### src/rtl/chess_board_store_if.sv
// Purpose: bundles the game-FSM-facing write port and the board/status outputs
//   of chess_board_store into one interface.
// Signals:
//   new_game      sync pulse: reload initial position, clear stats
//   wr_en         single-cycle write strobe
//   wr_address    square index, row*8+col (row 0 = black back rank)
//   wr_piece      {colour, type}; colour 0=white, 1=black
//   board         flat board bus, square s at [4s+3:4s]
//   write_ack     one-cycle pulse in the cycle after an accepted write
//   white_captured / black_captured  saturating loss counters
//   move_count    completed moves (erase writes), wrapping
//   game_over     set once a king has been captured
//   winner        colour that captured the king; valid when game_over
//   dbg_state     game state register (0 = playing, 1 = over)
// Handshake: there is no back-pressure. A write is taken on the clock edge where
//   wr_en=1, new_game=0 and game_over=0; write_ack then pulses for exactly one
//   cycle and the new square value is on the board bus in that same cycle.
interface chess_board_store_if #(
  parameter int CNT_W  = 4,
  parameter int MOVE_W = 8
);
  logic              new_game;
  logic              wr_en;
  logic [5:0]        wr_address;
  logic [3:0]        wr_piece;
  logic [255:0]      board;
  logic              write_ack;
  logic [CNT_W-1:0]  white_captured;
  logic [CNT_W-1:0]  black_captured;
  logic [MOVE_W-1:0] move_count;
  logic              game_over;
  logic              winner;
  logic              dbg_state;

  modport master (
    output new_game, wr_en, wr_address, wr_piece,
    input  board, write_ack, white_captured, black_captured, move_count,
           game_over, winner, dbg_state
  );

  modport slave (
    input  new_game, wr_en, wr_address, wr_piece,
    output board, write_ack, white_captured, black_captured, move_count,
           game_over, winner, dbg_state
  );
endinterface

### src/rtl/chess_board_store.sv
// Purpose: registered 64-square board memory between the game FSM and the VGA
//   renderer. Takes single-square writes, drives the flat 256-bit board bus,
//   and keeps capture counts, completed-move count and the king-capture latch.
// Ports:
//   clk    system clock
//   rst    asynchronous, active-high reset (loads the initial position)
//   bus    chess_board_store_if slave modport (write port + board/status)
module chess_board_store #(
  parameter int CNT_W  = 4,
  parameter int MOVE_W = 8
) (
  input  logic                 clk,
  input  logic                 rst,
  chess_board_store_if.slave   bus
);

  // Square s lives at [4s+3:4s]; the most significant digit is square 63.
  localparam logic [255:0] INIT_BOARD =
    256'h43265234_11111111_00000000_00000000_00000000_00000000_99999999_CBAEDABC;

  localparam logic [2:0] T_EMPTY = 3'd0;
  localparam logic [2:0] T_KING  = 3'd6;

  typedef enum logic {
    ST_PLAY = 1'b0,
    ST_OVER = 1'b1
  } state_t;

  state_t            r_state;
  state_t            w_state_nxt;
  logic [255:0]      r_board;
  logic              r_ack;
  logic [CNT_W-1:0]  r_white_cap;
  logic [CNT_W-1:0]  r_black_cap;
  logic [MOVE_W-1:0] r_moves;
  logic              r_winner;

  logic              w_accept;
  logic [3:0]        w_old;
  logic              w_capture;
  logic              w_king_capture;
  logic              w_erase;

  assign w_accept       = bus.wr_en && !bus.new_game && (r_state == ST_PLAY);
  assign w_old          = r_board[{bus.wr_address, 2'b00} +: 4];
  assign w_capture      = w_accept && (w_old[2:0] != T_EMPTY) &&
                          (bus.wr_piece[2:0] != T_EMPTY) &&
                          (w_old[3] != bus.wr_piece[3]);
  assign w_king_capture = w_capture && (w_old[2:0] == T_KING);
  assign w_erase        = w_accept && (bus.wr_piece[2:0] == T_EMPTY);

  // Game state: the only state is whether a king has fallen.
  always_ff @(posedge clk or posedge rst) begin
    if (rst) r_state <= ST_PLAY;
    else     r_state <= w_state_nxt;
  end

  always_comb begin
    w_state_nxt = r_state;
    case (r_state)
      ST_PLAY: if (bus.new_game)        w_state_nxt = ST_PLAY;
               else if (w_king_capture) w_state_nxt = ST_OVER;
      ST_OVER: if (bus.new_game)        w_state_nxt = ST_PLAY;
      default: w_state_nxt = ST_PLAY;
    endcase
  end

  // Board storage, ack and statistics.
  always_ff @(posedge clk or posedge rst) begin
    if (rst) begin
      r_board     <= INIT_BOARD;
      r_ack       <= 1'b0;
      r_white_cap <= '0;
      r_black_cap <= '0;
      r_moves     <= '0;
      r_winner    <= 1'b0;
    end else if (bus.new_game) begin
      // new_game outranks any write in the same cycle: the write is dropped.
      r_board     <= INIT_BOARD;
      r_ack       <= 1'b0;
      r_white_cap <= '0;
      r_black_cap <= '0;
      r_moves     <= '0;
      r_winner    <= 1'b0;
    end else begin
      r_ack <= w_accept;
      if (w_accept) begin
        r_board[{bus.wr_address, 2'b00} +: 4] <= bus.wr_piece;
      end
      // The victim colour is the colour of the piece being overwritten.
      if (w_capture) begin
        if (!w_old[3]) begin
          if (r_white_cap != {CNT_W{1'b1}}) r_white_cap <= r_white_cap + 1'b1;
        end else begin
          if (r_black_cap != {CNT_W{1'b1}}) r_black_cap <= r_black_cap + 1'b1;
        end
      end
      if (w_erase) r_moves <= r_moves + 1'b1;
      if (w_king_capture) r_winner <= bus.wr_piece[3];
    end
  end

  assign bus.board          = r_board;
  assign bus.write_ack      = r_ack;
  assign bus.white_captured = r_white_cap;
  assign bus.black_captured = r_black_cap;
  assign bus.move_count     = r_moves;
  assign bus.game_over      = (r_state == ST_OVER);
  assign bus.winner         = r_winner;
  assign bus.dbg_state      = r_state;

endmodule

### src/flat_wrapper.sv
// flat-port wrapper written by rule: the top's interface ports become plain ports
module chess_board_store_flat 
#(
  parameter int CNT_W  = 4,
  parameter int MOVE_W = 8
)
  (clk, rst, bus_new_game, bus_wr_en, bus_wr_address, bus_wr_piece, bus_board, bus_write_ack, bus_white_captured, bus_black_captured, bus_move_count, bus_game_over, bus_winner, bus_dbg_state);
  chess_board_store_if #(.CNT_W(CNT_W), .MOVE_W(MOVE_W)) bus_i ();
  input  logic clk;
  input  logic rst;
  input wire logic [$bits(bus_i.new_game)-1:0] bus_new_game;
  input wire logic [$bits(bus_i.wr_en)-1:0] bus_wr_en;
  input wire logic [$bits(bus_i.wr_address)-1:0] bus_wr_address;
  input wire logic [$bits(bus_i.wr_piece)-1:0] bus_wr_piece;
  output wire logic [$bits(bus_i.board)-1:0] bus_board;
  output wire logic [$bits(bus_i.write_ack)-1:0] bus_write_ack;
  output wire logic [$bits(bus_i.white_captured)-1:0] bus_white_captured;
  output wire logic [$bits(bus_i.black_captured)-1:0] bus_black_captured;
  output wire logic [$bits(bus_i.move_count)-1:0] bus_move_count;
  output wire logic [$bits(bus_i.game_over)-1:0] bus_game_over;
  output wire logic [$bits(bus_i.winner)-1:0] bus_winner;
  output wire logic [$bits(bus_i.dbg_state)-1:0] bus_dbg_state;
  assign bus_i.new_game = bus_new_game;
  assign bus_i.wr_en = bus_wr_en;
  assign bus_i.wr_address = bus_wr_address;
  assign bus_i.wr_piece = bus_wr_piece;
  assign bus_board = bus_i.board;
  assign bus_write_ack = bus_i.write_ack;
  assign bus_white_captured = bus_i.white_captured;
  assign bus_black_captured = bus_i.black_captured;
  assign bus_move_count = bus_i.move_count;
  assign bus_game_over = bus_i.game_over;
  assign bus_winner = bus_i.winner;
  assign bus_dbg_state = bus_i.dbg_state;
  chess_board_store #(.CNT_W(CNT_W), .MOVE_W(MOVE_W)) u_core (.clk(clk), .rst(rst), .bus(bus_i));
endmodule
### config.mk
export PLATFORM = ihp-sg13g2
export DESIGN_NAME = chess_board_store_flat
export DESIGN_NICKNAME = d
export VERILOG_FILES = /design/src/rtl/chess_board_store_if.sv /design/src/rtl/chess_board_store.sv /design/src/flat_wrapper.sv
export SDC_FILE = /design/constraint.sdc
export NUM_CORES = 1
export LEC_CHECK = 0
export ABC_AREA = 0
export BUFFER_PORTS_ARGS = -buffer_cell sg13g2_buf_4
export CAP_MARGIN = 10
export CORE_ASPECT_RATIO = 0.5
export CORE_MARGIN = 25
export CORE_UTILIZATION = 51
export DETAILED_ROUTE_END_ITERATION = 6
export GPL_ROUTABILITY_DRIVEN = 0
export GPL_TIMING_DRIVEN = 0
export HOLD_SLACK_MARGIN = 0.06
export PLACE_DENSITY = 0.78
export SYNTH_ARGS = -nofsm -noshare
export SYNTH_HDL_FRONTEND = slang
export SYNTH_SLANG_ARGS = --single-unit
### constraint.sdc
create_clock -name clk -period 6.8 [get_ports clk]
set_input_delay 2.04 -clock clk [delete_from_list [all_inputs] [get_ports clk]]
set_output_delay 2.04 -clock clk [all_outputs]
set_load 0.01 [all_outputs]
==> impl_metrics.ini, run 1 <==
[status]
outcome = finished clean

[sta]
rsz0062_at_grt = no
max_clock_freq_ghz = 0.191
setup_viol = 0
min_period_ns = 5.24
slew_headroom_pct = 70.1
layout_worst_path_cycle_share_pct = 77.0
skew_ns = 0.00650
drv_fanout = 0
worst_slack_ns = 1.56
maxSlewViolCount = 0
worst_pin_slew_ns = 0.750
hold_violations = 0
tns_ns = 0

[min_path]
hold_start = u_core.bus.board[183]
hold_class = reg2reg
hold_depth = 2
hold_end = u_core.bus.board[183]

[route]
num_vias = 15900
drc = 0
drt-pass1-iter-count = 6
drtIter0Drc = 1773
wl_metal2_um = 43500
wl_metal3_um = 40700
via_per_inst = 7.41
wl_um = 97700
wl_per_cell_um = 45.5
wl_metal4_um = 9340
antenna_left = 0

[synth]
synth_top_area_share_pct = 49.4
synth_xor_area_share_pct = 0.692
synth_comb_area_leader = simple AND/OR/NAND/NOR gates
synthCells = 1671
syn_area_per_cell_sq_um = 16.3
yosys.area_share.simple_pct = 22.8
ys_ff_latch = 275
synth_nets = 1685
synth_seq_area_share_pct = 49.4
synth_top_cells_by_area = dfrbpq_1 49%, mux4_1 8.2%, a21oi_1 7.5%
synth.cell_area_sq_um = 27300
yosysUniqueCellTypes = 36
synth_top_flop_cell = dfrbpq_1
yosys_warnings = 1
synth-compound-area-share_pct = 11.0
synth_mux_area_share_pct = 10.1
synth_area_leader_cell = dfrbpq_1

[worst_setup_path]
rrSetupSlack_ns = 4.49
r2r_cells = 8
worstSetupPathType = in2reg
required_ns = 6.92
start_kind = input pin
r2r_end = u_core.bus.board[102]
cp_max_fo = 8
end_kind = register
arrival_ns = 5.36
worstReg2RegStart = u_core.bus.dbg_state

[clock_tree]
cts_tree = built
clk_pin_slew_ns = 0.02
cts_root_buffer = buf_16
postCtsSetupRepairBufs = 0
clk_latency_ns = 0.27
clockBufferDepth = 3
cts.sinks = 275
post_cts_resized = 0
cts_hold_buf = 0
htreeDepth = 3
cts_buffers = 44

[cells_and_area]
seqCellArea_sq_um = 13500
num-fill-cells = 2468
n_antenna_cell = 0
stdcell_count = 2148
drive_above_1_share_pct = 18.1
area_delta_synth_final_pct = 27.1
nNetsFinal = 2158
final_area_sq_um = 34700
multi_input_area_sq_um = 12200

[placement]
dpl.cell_count = 2098
numPortBuffers = 280
place_area_sq_um = 32400
dp_slack_ns = 1.56
hpwl_um = 78300

[die]
ios = 290
die_area_sq_um = 80500
tap_cells = 0
rows = 42
design.core.area_sq_um = 51800
start_util_pct = 52.6
die_y_um = 213
die_width_um = 377

[global_route]
grt_max_degree = 9
grt_overflow = 0
grt_pass1_wl_um = 136000
grt_pass1_vias = 15000
antenna_found_initial = 0
grt_use_total_pct = 15.4

[run]
max_cap_viol_count = 0

[power]
peakVddDrop_mv = 4.91
p_leak_nw = 1320
powerDensity_nw_per_um2 = 118
## critical path: stages
cell	delay [ns]
buf_8	0.08
buf_4	0.11
buf_1	0.35
buf_2	0.24
buf_1	0.30
buf_2	0.21
buf_1	0.24
buf_4	0.18
buf_1	0.22
nand2_1	0.44
nor4_1	0.61
nand2_1	0.19
o21ai_1	0.13
## synthesized netlist by cell type (5+ instances only)
cell type and count:
xnor2_1 8, nand3_1 72, nand4_1 8, mux4_1 59, a221oi_1 12, buf_1 107
a21oi_1 226, nor4_1 11, nor2b_1 36, mux2_1 28, o21ai_1 68, buf_4 10
xor2_1 5, a22oi_1 10, nor3_1 57, dfrbpq_1 275, nand2_1 208, nor2_1 245
nor4_2 6, nand2_2 6, nand3b_1 5, buf_2 26, and2_1 19, inv_1 79
nand2b_1 60, and3_1 5
## cells by family (layout without fill, tap and decap cells)
logic type / after synthesis / after routing
simple gates: 753 / 753
compound gates: 319 / 319
flops: 275 / 275
buf+inv: 224 / 701
mux: 87 / 87
xor+xnor: 13 / 13
## sequential cells by signal, summed over array words and instances (netlist names)
register / cells
u_core.bus.black_captured: 4
u_core.bus.dbg_state: 1
u_core.bus.board: 256
u_core.bus.winner: 1
u_core.bus.white_captured: 4
u_core.bus.write_ack: 1
u_core.bus.move_count: 8
## power by group
group | switching, mW | internal, mW | total [mW]
clock | 0.530 | 1.07 | 1.60
sequential | 0.00324 | 2.20 | 2.20
combinational | 0.190 | 0.0898 | 0.280
total | 0.723 | 3.36 | 4.08
## final cells by class
type                            count  area share (%)
Multi-Input combinational cell   1172            35.1
Sequential cell                   275            38.9
Buffer                            145            3.48
Inverter                           79            1.25
Clock buffer                       50            6.54
Timing Repair Buffer              427            14.8
## cells in the final DEF (no fill, tap or decap), drive strengths merged
master / netlist / layout
a21o: 2 / 2
a21oi: 227 / 227
a221oi: 12 / 12
a22oi: 10 / 10
and2: 19 / 19
and3: 5 / 5
and4: 2 / 2
buf: 145 / 622
dfrbpq: 275 / 275
inv: 79 / 79
mux2: 28 / 28
mux4: 59 / 59
nand2: 214 / 214
nand2b: 60 / 60
nand3: 72 / 72
nand3b: 5 / 5
nand4: 8 / 8
nor2: 247 / 247
nor2b: 37 / 37
nor3: 60 / 60
nor4: 17 / 17
o21ai: 68 / 68
or2: 4 / 4
or3: 1 / 1
or4: 2 / 2
xnor2: 8 / 8
xor2: 5 / 5
## stage by stage
| stage | util, % | total power, mW | hold WS (ns) |
|---|---|---|---|
| 2_1_floorplan | - | 2.38 | 0.280 |
| 3_3_place_gp | 60.5 | 2.47 | 0.289 |
| 3_5_place_dp | 62.5 | 2.48 | 0.295 |
| 4_1_cts | 66.9 | 4.05 | 0.301 |
| 5_1_grt | 66.9 | 4.13 | 0.323 |
| 6_report | 66.9 | 4.08 | 0.296 |
## per-layer routing
layer,vias up,track usage [%],share of wire [%]
Metal5,-,1.77,4.3
Metal4,233,1.61,9.6
Metal3,1279,23.7,42
Metal2,7492,35.6,45
Metal1,6912,-,-
## worst max path at each step
stage	startpoint	depth (start not counted)	slack, ns	end
2_1_floorplan	rst	1	2.20	u_core.bus.black_captured[0]
3_3_place_gp	rst	2	1.06	u_core.bus.board[3]
3_5_place_dp	bus_wr_address[0]	14	1.56	u_core.bus.white_captured[2]
4_1_cts	bus_wr_address[1]	13	1.83	u_core.bus.board[187]
5_1_grt	bus_wr_address[1]	13	1.64	u_core.bus.board[187]
6_report	bus_wr_address[1]	13	1.56	u_core.bus.board[187]
Power figures use the tool's default switching activity.
==> run 2: changes to the inputs <==
- clock period: 6.8 -> 4.3 ns (I/O delays scaled with it)
==> impl_metrics.ini, run 2 (synthesized netlist as in run 1, its figures left out) <==
[status]
outcome = finished clean

[route]
wl_metal4_um = 9250
via_per_inst = 7.39
num_vias = 15900
wl_um = 97800
drt-pass1-iter-count = 7
wl_metal2_um = 43500
antenna_left = 0
wl_per_cell_um = 45.5
drtIter0Drc = 1820
wl_metal3_um = 40600
drc = 0

[sta]
min_period_ns = 4.29
worst_slack_ns = 0.0130
drv_fanout = 0
worst_pin_slew_ns = 0.771
setup_viol = 0
maxSlewViolCount = 0
max_clock_freq_ghz = 0.233
slew_headroom_pct = 69.3
tns_ns = 0
layout_worst_path_cycle_share_pct = 99.7
hold_violations = 0
whs_ns = 0.298
skew_ns = 0.00629
rsz0062_at_grt = no

[worst_setup_path]
r2r_cells = 8
worst_path_most_repeated_cell = buf_1
slowest_stage = nor3_1
worstReg2RegStart = u_core.bus.dbg_state
crit_chain = buf_8 > buf_4 > buf_1 > buf_2 > buf_1 > buf_2 > buf_1 > buf_4 > buf_1 > nand2_1 > nor3_1 > nand2_1 > a21oi_1
worstSetupPathType = in2reg
cp.buffers_inverters = 9
r2r_end = u_core.bus.board[102]
cp_top_family = buffers and inverters
arrival_ns = 4.42
start_kind = input pin
end_kind = register
cp_max_fo = 8
slowest_delay_ns = 0.58
rrSetupSlack_ns = 2.01
required_ns = 4.44

[clock_tree]
cts_buffers = 44
htreeDepth = 3
clk_pin_slew_ns = 0.02
cts_root_buffer = buf_16
postCtsSetupRepairBufs = 0
cts.sinks = 275
clk_latency_ns = 0.28
clockBufferDepth = 3
cts_tree = built

[placement]
hpwl_um = 78300
numPortBuffers = 280
dpl.cell_count = 2098
place_area_sq_um = 32400
dp_slack_ns = -0.193

[power]
p_int_mw = 5.31
total_power_mw = 6.46
switching_share_pct = 17.8
seqPwrFrac_pct = 53.9
comb_power_share_pct = 6.8
power_frac_clock_pct = 39.3
powerDensity_nw_per_um2 = 186
switchingPower_mw = 1.15
p_leak_nw = 1320
peakVddDrop_mv = 7.81

[min_path]
hold_end = u_core.bus.board[183]
hold_depth = 2
hold_start = u_core.bus.board[183]
hold_class = reg2reg

[cells_and_area]
stdcell_count = 2148
drive_above_1_share_pct = 18.2
largest_reg_flops = 256
n_antenna_cell = 0
area_delta_synth_final_pct = 27.2
final_common_cell = buf_4
mostFrequentLayoutCells = 290 x buf_4, 275 x dfrbpq_1, 253 x buf_1, 245 x nor2_1, 226 x a21oi_1
nNetsFinal = 2158
num-fill-cells = 2466
utilization_pct = 66.9
final_area_sq_um = 34700

[die]
die_width_um = 377
start_util_pct = 52.6
die_y_um = 213
tap_cells = 0
die_area_sq_um = 80500
design.core.area_sq_um = 51800
rows = 42
ios = 290

[global_route]
antenna_found_initial = 0
grt_pass1_vias = 15000
grt_overflow = 0
grt_pass1_wl_um = 136000
grt_max_degree = 9
grt_use_total_pct = 15.4

[run]
max_cap_viol_count = 0
run 2: cell types whose count changed in the layout (fill, tap and decap cells not counted):
cell,delta
nor4_2,+1
buf_2,+1
buf_1,-1
nor4_1,-1
run 2: worst max-delay path by stage:
stage	startpoint	end	slack, ns	cells past startpoint
CTS	bus_wr_address[1]	u_core.bus.board[187]	0.08	13
floorplan	rst	u_core.bus.black_captured[0]	0.45	1
global placement	rst	u_core.bus.board[3]	-0.69	2
detailed placement	bus_wr_address[0]	u_core.bus.white_captured[2]	-0.19	14
global route	bus_wr_address[1]	u_core.bus.board[110]	0.03	13
finish	bus_wr_address[1]	u_core.bus.board[110]	0.01	13
run 2: worst reg2reg max path: cells and delay by family (launching register included):
family                 cells  stage delay (ns)
AND/OR/NAND/NOR            4             1.28
flip-flops                 1             0.22
buffers and inverters      3             0.57
AO/OA/AOI/OAI              1             0.08
run 2: metal layers:
| metal | vias to the layer above | share of wire, % | global-route usage [%] |
|---|---|---|---|
| Metal5 | - | 4.5 | 1.77 |
| Metal1 | 6907 | - | - |
| Metal4 | 213 | 9.5 | 1.61 |
| Metal2 | 7472 | 45 | 35.6 |
| Metal3 | 1271 | 41 | 23.7 |
run 2: cell type report:
type | instances | area [sq um] | share of cell area [%]
multi-input cells | 1172 | 12200 | 35.1
clock buffers | 50 | 2270 | 6.54
flip-flops and latches | 275 | 13500 | 38.8
inverters | 79 | 432 | 1.25
plain buffers | 145 | 1200 | 3.47
repair buffers | 427 | 5130 | 14.8
run 2: what timing repair did:
item | in CTS | in global routing
resized for setup | 0 | 2
hold buffers | 0 | 0
setup endpoints to repair | 0 | 10
endpoints found under the hold margin | 0 | 0
run 2: power groups by stage:
stage / Sequential, mW / Combinational (mW) / Clock, mW
final: 3.48 / 0.442 / 2.54
after global routing: 3.48 / 0.450 / 2.60
after CTS: 3.48 / 0.422 / 2.51
after detailed placement: 3.51 / 0.419 / 0
after global placement: 3.54 / 0.372 / 0
after floorplan: 3.53 / 0.231 / 0
==> run 3: changes to the inputs <==
- CORE_ASPECT_RATIO: 0.5 -> unset
- REMOVE_ABC_BUFFERS: unset -> 1
- TNS_END_PERCENT: unset -> 50
==> impl_metrics.ini, run 3 (synthesized netlist as in run 1, its figures left out) <==
[global_route]
metal4_usage_pct = 1.64
grt_use_total_pct = 14.0
grt_pass1_vias = 14200
busiest_layer = Metal2
grt_max_degree = 9
use_metal3_pct = 22.2
grt_use_metal2_pct = 33.4
antenna_found_initial = 0
grt_pass1_wl_um = 125000
grt_overflow = 0

[min_path]
hold_class = reg2reg
hold_depth = 2

[route]
wl_metal3_um = 39500
drc = 0
wl_um = 87900
num_vias = 14800
drtIter0Drc = 1530
wl_metal4_um = 8180
wl_metal2_um = 39900
antenna_left = 0
via_per_inst = 7.10
drt-pass1-iter-count = 5
wl_per_cell_um = 42.2

[die]
die_area_sq_um = 79100
rows = 60
tap_cells = 0
design.core.area_sq_um = 52300
die_width_um = 281
start_util_pct = 52.2
ios = 290
die_y_um = 281

[cells_and_area]
mostFrequentLayoutCells = 296 x buf_4, 275 x dfrbpq_1, 245 x nor2_1, 226 x a21oi_1, 208 x nand2_1
n_antenna_cell = 0
largest_reg_flops = 256
area_delta_synth_final_pct = 24.6
drive_above_1_share_pct = 17.8
stdcell_count = 2082
multi_input_area_sq_um = 12200
seqCellArea_sq_um = 13500
final_common_cell = buf_4
nNetsFinal = 2092
num-fill-cells = 2557

[sta]
skew_ns = 0.00605
drv_fanout = 0
worst_slack_ns = -0.00600
setup_viol = 1
rsz0062_at_grt = yes
layout_worst_path_cycle_share_pct = 100
whs_ns = 0.302
slew_headroom_pct = 70.3
worst_pin_slew_ns = 0.745
hold_violations = 0
maxSlewViolCount = 0
min_period_ns = 4.31
max_clock_freq_ghz = 0.232

[worst_setup_path]
end_kind = register
start_kind = input pin
arrival_ns = 4.48
r2r_cells = 8
cp.depth = 13
required_ns = 4.48
crit_chain = buf_4 > buf_1 > buf_1 > buf_1 > buf_1 > mux4_1 > nor3_1 > nor4_1 > nand3_1 > a221oi_1 > nand3b_1 > mux2_1 > a21oi_1
worstSetupPathType = in2reg
cp_max_fo = 8
cp_top_family = buffers and inverters
slowest_stage = a221oi_1
worst_path_most_repeated_cell = buf_1
slowest_delay_ns = 0.58
cp.buffers_inverters = 5

[power]
p_int_mw = 5.14
comb_power_share_pct = 6.3
switching_share_pct = 17.1
p_leak_nw = 1380
power_frac_clock_pct = 37.6
switchingPower_mw = 1.06
peakVddDrop_mv = 4.82
seqPwrFrac_pct = 56.2
powerDensity_nw_per_um2 = 182

[clock_tree]
htreeDepth = 3
cts.sinks = 275
cts_hold_buf = 0
clk_latency_ns = 0.31
clockBufferDepth = 3
cts_buffers = 44
cts_tree = built
clk_pin_slew_ns = 0.02
cts_root_buffer = buf_8

[placement]
numPortBuffers = 289
dp_slack_ns = -0.789
dpl.cell_count = 2015
hpwl_um = 70400

[run]
max_cap_viol_count = 0

[status]
outcome = finished with violations
violations = negative setup slack
[run 3: cell count changes in the layout (fill, tap and decap cells not counted), moves of 2 or more]
| cell | change |
|---|---|
| buf_1 | -46 |
| buf_16 | -9 |
| buf_2 | -24 |
| buf_4 | +6 |
| buf_8 | +7 |
| nor2b_1 | -2 |
| nor2b_2 | +2 |
[run 3: cell type report]
class | instances | area share, %
flip-flops and latches | 275 | 39.7
multi-input cells | 1172 | 35.8
repair buffers | 506 | 17.2
clock buffers | 50 | 6.10
inverters | 79 | 1.27
[run 3: tightest hold or removal path, cell delays in order, from the launching register on]
cell      delay [ns]
dfrbpq_1        0.19
nand2_1         0.04
o21ai_1         0.04
[run 3: through the flow]
stage,utilization [%],total power [mW],TNS [ns],area (sq um)
6_report,65.0,6.20,-0.00600,34000
5_1_grt,65.0,6.29,-0.0477,34000
4_1_cts,64.7,6.17,0,33800
3_5_place_dp,60.7,3.88,-16.94,31700
3_3_place_gp,57.9,3.90,-1129.43,30300
2_1_floorplan,-,3.72,-506.02,26100
[run 3: repair_timing]
action	4_1_cts	5_1_grt
setup buffers	2	15
pin swaps	1	5
endpoints found under the setup margin	14	38
resized for setup	4	1
[run 3: worst paths after layout]
check	from	endpoint	slack, ns
setup / recovery	bus_wr_address[1]	u_core.bus.winner	-0.006
hold / removal	u_core.bus.board[181]	u_core.bus.board[181]	0.30
setup reg to reg	u_core.bus.board[94]	u_core.bus.winner	2.00
hold reg to reg	u_core.bus.board[181]	u_core.bus.board[181]	0.30
max in group asynchronous	rst	u_core.bus.board[11]	1.94
min in group asynchronous	rst	u_core.bus.board[75]	1.68
[run 3: power by group through the flow]
stage                     sequential, mW  clock (mW)  combinational (mW)
after global routing                3.48        2.40               0.408
after global placement              3.57           0               0.326
after floorplan                     3.55           0               0.164
after CTS                           3.48        2.32               0.377
final                               3.48        2.33               0.389
after detailed placement            3.51           0               0.375
[run 3: per-layer routing]
layer | share of wire, % | vias to the layer above
Metal3 | 45 | 927
Metal4 | 9.3 | 34
Metal1 | - | 6790
Metal2 | 45 | 7034
Metal5 | 0.34 | -
